<file path="src/rtl/uart_param.sv">
`default_nettype none
// ============================================================================
// Module      : uart_param
// Description : Parametrised full-duplex UART. The Tx side serialises a frame
//               and the Rx side decodes an oversampled frame with parity and
//               framing checks. Optional macro UART_PARAM_LOOPBACK_EN adds an
//               internal loopback port.
// Revision    : 1.0 - initial release
// ============================================================================
module uart_param #(
    parameter int DATA_WIDTH     = 8,
    parameter int PARITY_MODE    = 1,
    parameter int STOP_BITS      = 1,
    parameter int CLOCKS_PER_BIT = 8,
    parameter int NUM_SYNC       = 3
) (
    input  logic                  clk,
    input  logic                  reset,
`ifdef UART_PARAM_LOOPBACK_EN
    input  logic                  loopback,
`endif
    input  logic                  enable,
    input  logic [DATA_WIDTH-1:0] i_data,
    output logic                  o_busy,
    output logic                  serial_out,
    input  logic                  serial_in,
    output logic [DATA_WIDTH-1:0] received_data,
    output logic                  data_is_valid,
    output logic                  rx_parity_error,
    output logic                  rx_framing_error
);
    localparam int c_cnt_w = $clog2(CLOCKS_PER_BIT);
    localparam int c_bit_w = $clog2(DATA_WIDTH);
    localparam logic c_par_en  = (PARITY_MODE != 0);
    localparam logic c_par_odd = (PARITY_MODE == 2);
    localparam logic c_stop_last = (STOP_BITS == 2);
    localparam logic [c_cnt_w-1:0] c_cnt_last = c_cnt_w'(CLOCKS_PER_BIT - 1);
    localparam logic [c_cnt_w-1:0] c_cnt_half = c_cnt_w'(CLOCKS_PER_BIT / 2 - 1);
    localparam logic [c_bit_w-1:0] c_bit_last = c_bit_w'(DATA_WIDTH - 1);

    typedef enum logic [2:0] {
        S_IDLE   = 3'd0,
        S_START  = 3'd1,
        S_DATA   = 3'd2,
        S_PARITY = 3'd3,
        S_STOP   = 3'd4
    } state_t;

    // ---------------- Tx ----------------
    state_t                r_tx_state, w_tx_next;
    logic [c_cnt_w-1:0]    r_tx_cnt;
    logic [c_bit_w-1:0]    r_tx_bit;
    logic                  r_tx_stop;
    logic                  r_tx_par;
    logic [DATA_WIDTH-1:0] r_tx_shift;
    logic                  w_tx_line;
    logic                  w_tx_end;

    assign w_tx_end = (r_tx_cnt == c_cnt_last);
    assign o_busy   = (r_tx_state != S_IDLE);

    always_comb begin
        w_tx_next = r_tx_state;
        w_tx_line = 1'b1;
        case (r_tx_state)
            S_IDLE: if (enable) w_tx_next = S_START;
            S_START: begin
                w_tx_line = 1'b0;
                if (w_tx_end) w_tx_next = S_DATA;
            end
            S_DATA: begin
                w_tx_line = r_tx_shift[0];
                if (w_tx_end && r_tx_bit == c_bit_last)
                    w_tx_next = c_par_en ? S_PARITY : S_STOP;
            end
            S_PARITY: begin
                w_tx_line = r_tx_par;
                if (w_tx_end) w_tx_next = S_STOP;
            end
            S_STOP: if (w_tx_end && r_tx_stop == c_stop_last) w_tx_next = S_IDLE;
            default: w_tx_next = S_IDLE;
        endcase
    end

    always_ff @(posedge clk) begin
        if (!reset) begin
            r_tx_state <= S_IDLE;
            r_tx_cnt   <= '0;
            r_tx_bit   <= '0;
            r_tx_stop  <= 1'b0;
            r_tx_par   <= 1'b0;
            r_tx_shift <= '0;
        end else begin
            r_tx_state <= w_tx_next;
            if (r_tx_state == S_IDLE) begin
                r_tx_cnt  <= '0;
                r_tx_bit  <= '0;
                r_tx_stop <= 1'b0;
                if (enable) begin
                    r_tx_shift <= i_data;
                    r_tx_par   <= (^i_data) ^ c_par_odd;
                end
            end else begin
                r_tx_cnt <= w_tx_end ? '0 : r_tx_cnt + 1'b1;
                if (w_tx_end && r_tx_state == S_DATA) begin
                    r_tx_shift <= r_tx_shift >> 1;
                    r_tx_bit   <= r_tx_bit + 1'b1;
                end
                if (w_tx_end && r_tx_state == S_STOP) r_tx_stop <= ~r_tx_stop;
            end
        end
    end

    // ---------------- Rx ----------------
    logic                  w_rx_src;
    logic [NUM_SYNC-1:0]   r_sync;
    logic                  w_rx_s;
    logic                  r_rx_prev;
    state_t                r_rx_state, w_rx_next;
    logic [c_cnt_w-1:0]    r_rx_cnt;
    logic [c_bit_w-1:0]    r_rx_bit;
    logic                  r_rx_par;
    logic [DATA_WIDTH-1:0] r_rx_shift;
    logic                  w_rx_end;
    logic                  w_rx_par_calc;

`ifdef UART_PARAM_LOOPBACK_EN
    assign w_rx_src   = loopback ? w_tx_line : serial_in;
    assign serial_out = loopback | w_tx_line;
`else
    assign w_rx_src   = serial_in;
    assign serial_out = w_tx_line;
`endif

    assign w_rx_s        = r_sync[NUM_SYNC-1];
    assign w_rx_end      = (r_rx_cnt == c_cnt_last);
    assign w_rx_par_calc = (^r_rx_shift) ^ c_par_odd;

    always_comb begin
        w_rx_next = r_rx_state;
        case (r_rx_state)
            S_IDLE:   if (!w_rx_s && r_rx_prev) w_rx_next = S_START;
            // Mid-bit recheck rejects glitches shorter than half a bit
            S_START:  if (r_rx_cnt == c_cnt_half) w_rx_next = w_rx_s ? S_IDLE : S_DATA;
            S_DATA:   if (w_rx_end && r_rx_bit == c_bit_last)
                          w_rx_next = c_par_en ? S_PARITY : S_STOP;
            S_PARITY: if (w_rx_end) w_rx_next = S_STOP;
            S_STOP:   if (w_rx_end) w_rx_next = S_IDLE;
            default:  w_rx_next = S_IDLE;
        endcase
    end

    always_ff @(posedge clk) begin
        if (!reset) begin
            r_sync           <= '1;
            r_rx_prev        <= 1'b1;
            r_rx_state       <= S_IDLE;
            r_rx_cnt         <= '0;
            r_rx_bit         <= '0;
            r_rx_par         <= 1'b0;
            r_rx_shift       <= '0;
            received_data    <= '0;
            data_is_valid    <= 1'b0;
            rx_parity_error  <= 1'b0;
            rx_framing_error <= 1'b0;
        end else begin
            r_sync        <= {r_sync[NUM_SYNC-2:0], w_rx_src};
            r_rx_prev     <= w_rx_s;
            r_rx_state    <= w_rx_next;
            data_is_valid <= 1'b0;
            case (r_rx_state)
                S_IDLE: begin
                    r_rx_cnt <= '0;
                    r_rx_bit <= '0;
                end
                S_START: r_rx_cnt <= (r_rx_cnt == c_cnt_half) ? '0 : r_rx_cnt + 1'b1;
                default: begin
                    r_rx_cnt <= w_rx_end ? '0 : r_rx_cnt + 1'b1;
                    if (w_rx_end && r_rx_state == S_DATA) begin
                        r_rx_shift <= {w_rx_s, r_rx_shift[DATA_WIDTH-1:1]};
                        r_rx_bit   <= r_rx_bit + 1'b1;
                    end
                    if (w_rx_end && r_rx_state == S_PARITY) r_rx_par <= w_rx_s;
                    if (w_rx_end && r_rx_state == S_STOP) begin
                        received_data    <= r_rx_shift;
                        data_is_valid    <= 1'b1;
                        rx_parity_error  <= c_par_en && (r_rx_par != w_rx_par_calc);
                        rx_framing_error <= ~w_rx_s;
                    end
                end
            endcase
        end
    end
endmodule
`default_nettype wire
</file>
<file path="config.mk">
export PLATFORM = asap7
export DESIGN_NAME = uart_param
export DESIGN_NICKNAME = d
export VERILOG_FILES = /design/src/rtl/uart_param.sv
export SDC_FILE = /design/constraint.sdc
export NUM_CORES = 1
export LEC_CHECK = 0
export ABC_AREA = 1
export BUFFER_PORTS_ARGS = -buffer_cell BUFx2_ASAP7_75t_R
export CAP_MARGIN = 25
export CORE_MARGIN = 1
export CORE_UTILIZATION = 60
export CORNER = BC
export DETAILED_ROUTE_END_ITERATION = 6
export PLACE_DENSITY = 0.92
export SLEW_MARGIN = 15
export SYNTH_ARGS = -nofsm -noshare
export SYNTH_HDL_FRONTEND = slang
export SYNTH_SLANG_ARGS = --single-unit
</file>
<file path="constraint.sdc">
# times in ps, capacitances in fF
create_clock -name clk -period 217 [get_ports clk]
set_input_delay 10.85 -clock clk [delete_from_list [all_inputs] [get_ports clk]]
set_output_delay 10.85 -clock clk [all_outputs]
set_load 1 [all_outputs]
</file>
Word level (Yosys, flattened, before mapping)
Index checks and enable logic that the tools add are counted.
- logic and storage cells: 102
- input port bits: 12
- register bits: 52
- output and inout bits: 13
- $add $sub $neg: 4
- reductions and logical operators: 29
- eq/ne operators: 24
- bitwise operators: 5
- multiplexer cells: 23
- operators by type and width (operator ; count):
    $mux 3 ; 13
    $pmux 3 s5 ; 2
    $mux 8 ; 3
    $ne 2x2->1 const B ; 10
    $eq 3x3->1 const B ; 6
    $reduce_xor 8->1 ; 2
    $eq 3x2->1 const B ; 5
    $add 3x1->3 const B ; 4
    $pmux 3 s2 ; 2
    $reduce_and 2->1 ; 6
    $reduce_and 5->1 ; 2
    $logic_and 1x1->1 ; 9
    $eq 3x1->1 const B ; 2
    $logic_not 3->1 ; 2
    $reduce_or 3->1 ; 2
    $not 1->1 ; 5
    $reduce_bool 2->1 ; 2
    $reduce_or 2->1 ; 2
    $pmux 1 s3 ; 1
    $reduce_bool 3->1 ; 1
    $mux 2 ; 1
    $logic_not 1->1 ; 1
    $mux 1 ; 1
    $ne 1x1->1 ; 1

Depth between registers and ports, before layout
Gate-level depths: netlist of the first run.
- depth in word-level cells: 4
- mapped depth: 8
- mapped depth without buffers: 8

Worst setup path after synthesis of the first run
No wires, ideal clock.
- kind: register to register
- from: register r_tx_state[2]
- to: register r_tx_bit[1]
- setup time: 15.2 ps
- cell stages (with the launch flop): 8
- slack: 40.5 ps
- buffers on the path: 1
- clock period less this slack: 176.5 ps
- arrival time: 161.3 ps
- data required time: 201.8 ps
- path through: DFFHQNx1 > AND2x4 > NAND2x1 > INVx2 > NAND2x2 > BUFx6f > OR2x2 > AND3x2
- word-level cells in the longest chain between the ends: 2
- elaborated cells between the ends (all ways): 4
- classes of those cells: eq/ne: 1; reduce/logical: 3
- RTL lines (what ; RTL line ; text):
    start: declaration ; 50 ; state_t r_tx_state, w_tx_next;
    start signal: assignment ; 94 ; r_tx_state <= w_tx_next;
    $eq 3x2->1 / $logic_not 3->1 (equally long branches) ; 105, 95 ;
    $logic_and 1x1->1 / $reduce_or 2->1 (equally long branches) ; n/a ;
    end signal: assignment ; 107 ; r_tx_bit <= r_tx_bit + 1'b1;
    end: declaration ; 52 ; logic [c_bit_w-1:0] r_tx_bit;
Parallel ways exist; a longest one is shown, timed or not.
A chain may end at the register's enable or synchronous reset.

Final worst setup path of the first run
- from: register r_tx_state[1]
- to: output serial_out
- word-level cells in the longest chain between the ends: 2
- elaborated cells between the ends (all ways): 4
- classes of those cells: eq/ne: 3; mux: 1
- RTL lines (what ; RTL line ; text):
    $eq 3x2->1 / $eq 3x1->1 (equally long branches) ; 65 ; case (r_tx_state)
    $pmux 1 s3 * ; 65 ;
    end: declaration ; 25 ; output logic serial_out,
Mark *: on every way between the ends. The rest lies on a longest branch, timed or not.

==> results.ini, run 1 <==
[routing]
drtAntennaViolNets = 0
drtIter0Drc = 30
first_pass_iters = 4
via_count = 2496
drt-total-wl_um = 580
drc_errors = 0
wl_per_cell_um = 1.461
viasPerCell = 6.287

[finish]
fillers = 324
fin_nets = 350
regArea_um2 = 15.16
synthToLayoutAreaGrowth_pct = 11.80
n_antenna_cell = 0
multiInputGateArea_um2 = 21.18
final_cells = 397
drive_gt1_frac = 0.3245
finalInstanceArea_um2 = 44.21
fin_util = 0.7017

[run]
drv_cap = 0

[clock_network]
htreeDepth = 2
path_clk_slew_ps = 36
cts_setup_buffers = 0
tritoncts = done
root_buffer = BUFx2
clock_latency_ps = 44
cts_buffers = 5
cts_resized = 0
clock-sinks = 52
cts_hold_buf = 12
clockBufferDepth = 2

[worst_setup_path]
crit_path_top_delay_cell = DFFHQNx1
required_ps = 206
startpoint_type = flip-flop
worstPathArrival_ps = 186
worst_path_largest_cell_delay_ps = 57
critPathKind = flip-flop to output pin
cpMostUsedCell = NAND2x1
worstRegToRegCells = 7
timing.rr.start = r_rx_state[1]
timing.rr.end = r_rx_bit[0]
cp-end-kind = output pin
crit_fanout = 4
critPathLaunch = r_tx_state[1]
worstPathCellList = NAND2x1 > NAND2x1 > NOR2x1 > OAI22x1 > BUFx2
r2r_setup_slack_ps = 21

[die]
ios = 25
placementRows = 29
die_x_um = 10.12
die_area_um2 = 102.4
start_util = 0.6276
die_h_um = 10.12
core_um2 = 63.00

[power_and_ir_drop]
powerDensity_mw_per_mm2 = 25360
seq_power_share = 0.414
clkPwrFrac = 0.201
p_leak_nw = 27.67
p_sw_frac = 0.3641
switching_power_mw = 0.4082
ir_drop_v = 0.006089
p_int_mw = 0.7130
p_comb_frac = 0.385

[logic_synthesis]
synth_area_um2 = 39.54
synth_most_common_cell = DFFHQNx1
synth-seq-cells = 52
syn_inst = 301
synth_top_area_share = 0.3835
synthesis.nets = 313
synth_common_cells = 52 x DFFHQNx1, 49 x NAND2x1, 44 x INVx1, 20 x AND3x1, 18 x OA211x2
syn_area_per_cell_um2 = 0.1314
ys.flop_type = DFFHQNx1
yosysTopAreaCell = DFFHQNx1
async_flop_share = 0
synth_area_leaders = DFFHQNx1 38%, NAND2x1 11%, OA211x2 5.3%
yosys.cell_types.count = 28
yosysWarnings = 1
yosysSeqAreaShare = 0.3835

[sta]
timing.hold.ws_ps = 1.602
final_max_slew_viol_count = 0
hold_violations = 0
rsz0062_at_grt = no
finalCriticalPeriod_ps = 197.2
period_share = 0.9085
setup_viol_count_final = 0
fmax_mhz = 5072
skew_ps = 4.462
worst_pin_slew_ps = 83.33
maxSlewHeadroom = 0.7396
setup_tns_ps = 0

[placed_design]
io_buffers = 24
placedInstanceArea_um2 = 42.35
dp_cells = 377
dpl.hpwl_um = 426.5
gp_congestion = 0.5389

[min_path]
hp-class = primary input to flip-flop
hold_path_end = r_sync[0]
whs_path_depth = 4
hp-start = serial_in

[run_status]
status = completed

[global_route]
grt_pass1_vias = 2370
grt_max_degree = 26
grt-ovfl-total = 0
grt_pass1_wl_um = 1002
track_usage = 0.07554

[routing by layer]
| layer | global-route usage | routed length [um] | up-vias |
|---|---|---|---|
| M7 | 0 | 0 | - |
| M6 | 0 | 0 | 0 |
| M5 | 0.02282 | 19 | 0 |
| M4 | 0.02393 | 40 | 25 |
| M3 | 0.1621 | 305 | 98 |
| M2 | 0.1560 | 215 | 1327 |
| M1 | - | - | 1046 |
[final cells by class]
cell class              instances  area share
clock buffers                   7     0.01979
well taps                      58     0.03826
repair buffers                 40     0.06860
flip-flops and latches         52      0.3430
inverters                      47     0.04881
multi-input cells             192      0.4792
clock inverters                 1    0.002309
[critical path, delay by kind of cell (launching register included)]
kind                   cells  cell delay (ps)
AOI/OAI and AO/OA          1               11
and+or+nand+nor            3               61
buffers and inverters      1               15
DFF                        1               57
[cell families (layout without fill, tap and decap cells)]
logic type	Yosys count	in the layout	share of synthesized area
AND/OR/NAND/NOR	109	109	0.2647
AO/OA/AOI/OAI	68	68	0.2102
buffers and inverters	57	95	0.08075
flip-flops	52	52	0.3835
XOR/XNOR	15	15	0.06084
[state kept, by name, indices dropped and copies added, names as in the netlist, 3 cells and up]
signal / flops
r_tx_cnt: 3
r_rx_cnt: 3
r_rx_shift: 8
r_rx_state: 3
r_sync: 3
received_data: 8
r_tx_bit: 3
r_tx_shift: 8
r_rx_bit: 3
r_tx_state: 3
[power by group through the flow]
stage / clock network (mW) / registers, mW / logic, mW
after CTS: 0.226 / 0.464 / 0.431
final: 0.226 / 0.464 / 0.431
after floorplan: 0 / 0.474 / 0.401
after detailed placement: 0 / 0.479 / 0.424
after global routing: 0.234 / 0.467 / 0.453
after global placement: 0 / 0.477 / 0.421
[metrics by stage]
| step | power, mW | worst slack (ps) |
|---|---|---|
| floorplan | 0.8749 | 40.50 |
| global placement | 0.8979 | 30.91 |
| detailed placement | 0.9034 | 25.88 |
| CTS | 1.122 | 19.24 |
| global route | 1.154 | 11.76 |
| finish | 1.121 | 19.85 |
[worst max path at each step]
stage	slack (ps)	end	cells after the start
floorplan	40	r_tx_bit[1]	7
global placement	31	r_rx_bit[0]	7
detailed placement	26	r_rx_bit[0]	7
CTS	19	serial_out	5
global route	12	serial_out	5
finish	20	serial_out	5
[layout by cell type, fill, tap and decap left out]
cell,n
AND2x2,5
AND2x4,2
AND3x1,20
AND3x2,1
AO21x1,4
AOI211x1,9
AOI21x1,14
AOI221x1,1
BUFx2,42
BUFx24,1
BUFx3,3
BUFx6f,1
DFFHQNx1,52
INVx1,44
INVx2,2
INVx5,1
INVx6,1
NAND2x1,49
NAND2x2,6
NAND3x1,4
NOR2x1,17
NOR3x1,2
OA211x2,18
OA21x2,10
OAI21x1,11
OAI22x1,1
OR2x2,2
OR4x1,1
XNOR2x2,5
XOR2x2,10
No activity file was read; power rests on OpenSTA's default activity.
==> run 2, diff against run 1 <==
- REMOVE_ABC_BUFFERS: unset -> 1
==> results.ini, run 2 (synthesis gave the netlist of run 1 again) <==
[run_status]
status = completed

[die]
die_area_um2 = 102.4
core_um2 = 63.00
start_util = 0.6276
ios = 25
die_h_um = 10.12
die_x_um = 10.12
placementRows = 29

[run]
drv_cap = 0

[routing]
drc_errors = 0
wl_m2_um = 220
via_count = 2440
wl_per_cell_um = 1.450
drtAntennaViolNets = 0
top_layer = M5
drt-total-wl_um = 570
first_pass_iters = 2
wl_m4_um = 31
viasPerCell = 6.209
route.m3.wl_um = 297
drtIter0Drc = 60

[sta]
maxSlewHeadroom = 0.7729
rsz0062_at_grt = no
hold_violations = 0
setup_viol_count_final = 0
final_max_slew_viol_count = 0
final.setup.worst_slack_ps = 16.96
finalCriticalPeriod_ps = 200.0
worst_pin_slew_ps = 72.68
fmax_mhz = 4999
skew_ps = 4.501
setup_tns_ps = 0
period_share = 0.9219

[finish]
fin_nets = 346
final_cells = 393
drive_gt1_frac = 0.3164
synthToLayoutAreaGrowth_pct = 11.43
finalInstanceArea_um2 = 44.06
regArea_um2 = 15.16
fillers = 317
final_common_cell = DFFHQNx1
multiInputGateArea_um2 = 21.18
top_regs = r_rx_shift x8, r_tx_shift x8, received_data x8
layout_common_cells = 52 x DFFHQNx1, 49 x NAND2x1, 44 x INVx1
n_antenna_cell = 0

[worst_setup_path]
cp-end-kind = output pin
timing.rr.start = r_rx_state[1]
critPathKind = flip-flop to output pin
worstPathArrival_ps = 189
r2r_setup_slack_ps = 22
crit_fanout = 4
timing.rr.end = r_rx_bit[0]
required_ps = 206
startpoint_type = flip-flop
worstRegToRegCells = 7

[min_path]
hp-start = i_data[4]
hp-class = primary input to flip-flop
hold_path_end = r_tx_shift[4]
whs_path_depth = 4

[placed_design]
placedInstanceArea_um2 = 42.44
io_buffers = 24
dpl.hpwl_um = 436.7
gp_congestion = 0.5726
pre_cts_ws_ps = 26.64
dp_cells = 378

[global_route]
grt_pass1_vias = 2425
grt_pass1_wl_um = 974
track_usage = 0.07286
grt_max_degree = 26
grt-ovfl-total = 0

[power_and_ir_drop]
clkPwrFrac = 0.216
p_sw_frac = 0.3556
p_int_mw = 0.7350
p_comb_frac = 0.378
ir_drop_v = 0.007256
p_leak_nw = 27.85
seq_power_share = 0.406
switching_power_mw = 0.4056
powerDensity_mw_per_mm2 = 25890

[clock_network]
clock_latency_ps = 43
cts_buffers = 5
clock-sinks = 52
tritoncts = done
htreeDepth = 2
path_clk_slew_ps = 35
cts_resized = 0
clockBufferDepth = 2
root_buffer = BUFx2

[run 2: changes by cell type in the layout (fill, tap and decap cells not counted), sizes merged]
cell | previous run | this run
BUF | 47 | 43
[run 2: layout make-up]
| class | count | share of cell area |
|---|---|---|
| Clock buffer | 7 | 0.02349 |
| Clock inverter | 1 | 0.001655 |
| Inverter | 47 | 0.04897 |
| Multi-Input combinational cell | 192 | 0.4808 |
| Sequential cell | 52 | 0.3441 |
| Tap cell | 58 | 0.03839 |
| Timing Repair Buffer | 36 | 0.06254 |
[run 2: worst max-delay path by stage]
stage,start,endpoint,depth (start not counted)
after global placement,r_rx_state[1],r_rx_bit[0],7
final,r_tx_state[1],serial_out,5
after floorplan,r_rx_cnt[0],received_data[0],4
after detailed placement,r_rx_state[1],r_rx_bit[0],7
after global routing,r_tx_state[1],serial_out,5
after CTS,r_tx_state[1],serial_out,5
[run 2: through the flow]
stage          total power [mW]  utilization  hold WS, ps
6_report                  1.141       0.6994       0.3651
5_1_grt                   1.170       0.6994       0.9714
4_1_cts                   1.142       0.6994       0.7603
3_5_place_dp             0.9043       0.6737        27.82
3_3_place_gp             0.8976       0.6737        27.59
2_1_floorplan            0.8472            -        5.688
[run 2: what timing repair did]
action,in CTS,in global routing
hold endpoints to repair,8,0
hold buffers,7,0
setup buffers,0,0
[run 2: worst max-delay path, cell delays in order (launching register included)]
cell and delay (ps):
DFFHQNx1 56, NAND2x1 29, NAND2x1 16, NOR2x1 17, OAI22x1 12, BUFx2 16
[run 2: power by group through the flow]
stage	registers (mW)	clock network [mW]	logic [mW]
6_report	0.464	0.246	0.431
2_1_floorplan	0.474	0	0.373
3_3_place_gp	0.477	0	0.420
3_5_place_dp	0.479	0	0.426
5_1_grt	0.467	0.255	0.448
4_1_cts	0.464	0.248	0.430
[run 2: layer usage]
metal	track usage	vias up
M2	0.1509	1308
M6	0	0
M7	0	-
M1	-	1038
M5	0.02451	0
M4	0.01865	21
M3	0.1577	73
==> run 3, diff against run 2 <==
--- a/config.mk
+++ b/config.mk
@@ -10,4 +10,6 @@
 export CAP_MARGIN = 25
+export CELL_PAD_IN_SITES_DETAIL_PLACEMENT = 0
+export CELL_PAD_IN_SITES_GLOBAL_PLACEMENT = 1
 export CORE_MARGIN = 1
-export CORE_UTILIZATION = 60
+export CORE_UTILIZATION = 48
 export CORNER = BC
--- a/constraint.sdc
+++ b/constraint.sdc
@@ -4,2 +4,2 @@
 set_output_delay 10.85 -clock clk [all_outputs]
-set_load 1 [all_outputs]
+set_load 0.5 [all_outputs]
==> results.ini, run 3 (synthesis gave the netlist of run 1 again) <==
[placed_design]
pre_cts_ws_ps = 25.51
gp_congestion = 0.4972
dp_cells = 384
io_buffers = 24
dpl.hpwl_um = 402.1
placedInstanceArea_um2 = 42.44

[finish]
synthToLayoutAreaGrowth_pct = 12.17
fillers = 403
multiInputGateArea_um2 = 21.18
layout_common_cells = 52 x DFFHQNx1, 49 x NAND2x1, 44 x INVx1
top_regs = r_rx_shift x8, r_tx_shift x8, received_data x8
final_cells = 403
final_common_cell = DFFHQNx1
fin_nets = 348
finalInstanceArea_um2 = 44.35
drive_gt1_frac = 0.3205
regArea_um2 = 15.16
n_antenna_cell = 0
fin_util = 0.5520

[worst_setup_path]
critPathKind = flip-flop to output pin
cp-end-kind = output pin
worstPathArrival_ps = 186
crit_path_top_delay_cell = DFFHQNx1
cpMostUsedCell = NAND2x1
startpoint_type = flip-flop
crit_fanout = 4
worstPathCellList = NAND2x1 > NAND2x1 > NOR2x1 > OAI22x1 > BUFx2
required_ps = 206
r2r_setup_slack_ps = 24
worst_path_largest_cell_delay_ps = 55

[power_and_ir_drop]
p_sw_frac = 0.3532
p_comb_frac = 0.376
switching_power_mw = 0.4018
seq_power_share = 0.407
p_leak_nw = 27.65
ir_drop_v = 0.006428
finalPower_mw = 1.138
p_int_mw = 0.7358
clkPwrFrac = 0.217
powerDensity_mw_per_mm2 = 25650

[sta]
worst_pin_slew_ps = 98.28
timing.hold.ws_ps = 1.160
rsz0062_at_grt = no
finalCriticalPeriod_ps = 196.9
skew_ps = 4.190
hold_violations = 0
period_share = 0.9074
final.setup.worst_slack_ps = 20.10
fmax_mhz = 5079
maxSlewHeadroom = 0.6929
setup_tns_ps = 0
setup_viol_count_final = 0
final_max_slew_viol_count = 0

[clock_network]
cts_buffers = 5
cts_setup_buffers = 0
clockBufferDepth = 2
htreeDepth = 2
tritoncts = done
clock_latency_ps = 43
path_clk_slew_ps = 36
clock-sinks = 52
cts_resized = 0
root_buffer = BUFx2

[die]
start_util = 0.4921
placementRows = 33
core_um2 = 80.35
die_x_um = 11.08
ios = 25
die_h_um = 11.08
die_area_um2 = 122.7

[global_route]
track_usage = 0.05739
grt_max_degree = 26
grt_pass1_wl_um = 952
grt-ovfl-total = 0
grt_pass1_vias = 2311

[run_status]
status = completed

[run]
drv_cap = 0

[min_path]
hp-class = primary input to flip-flop

[routing]
via_count = 2423
viasPerCell = 6.012
drtIter0Drc = 54
first_pass_iters = 3
wl_per_cell_um = 1.355
drc_errors = 0
drt-total-wl_um = 546
drtAntennaViolNets = 0

-- run 3: per-layer routing --
metal,global-route usage,vias up,wire length [um]
M2,0.1265,1297,239
M6,0,0,0
M4,0.02168,12,31
M1,-,1042,-
M3,0.1160,72,265
M5,0.01502,0,9
M7,0,-,0
-- run 3: area by class of cell --
type                    count  area share
repair buffers             38     0.06345
inverters                  47     0.04865
clock inverters             1    0.001644
flip-flops and latches     52      0.3419
multi-input cells         192      0.4776
well taps                  66     0.04339
clock buffers               7     0.02334
-- run 3: path summary, 6_finish.rpt --
kind | start | end | depth (start not counted)
max | r_tx_state[1] | serial_out | 5
min | enable | r_tx_par | 3
max reg2reg | r_rx_state[1] | r_rx_bit[0] | 7
min reg2reg | r_sync[0] | r_sync[1] | 1
-- run 3: worst max-delay path: cells and delay by family (launching register included) --
family,cells,cell delay (ps)
AO/OA/AOI/OAI,1,11
flip-flops,1,55
AND/OR/NAND/NOR,3,60
buffers and inverters,1,15
-- run 3: repair_timing --
item                                    CTS  global route
hold buffers                             11             0
hold endpoints to repair                 11             0
endpoints found under the setup margin    0             0
-- run 3: power groups by stage --
stage	sequential, mW	combinational, mW	clock (mW)
2_1_floorplan	0.474	0.370	0
4_1_cts	0.464	0.428	0.250
3_5_place_dp	0.478	0.423	0
5_1_grt	0.467	0.446	0.258
6_report	0.463	0.427	0.247
3_3_place_gp	0.477	0.420	0
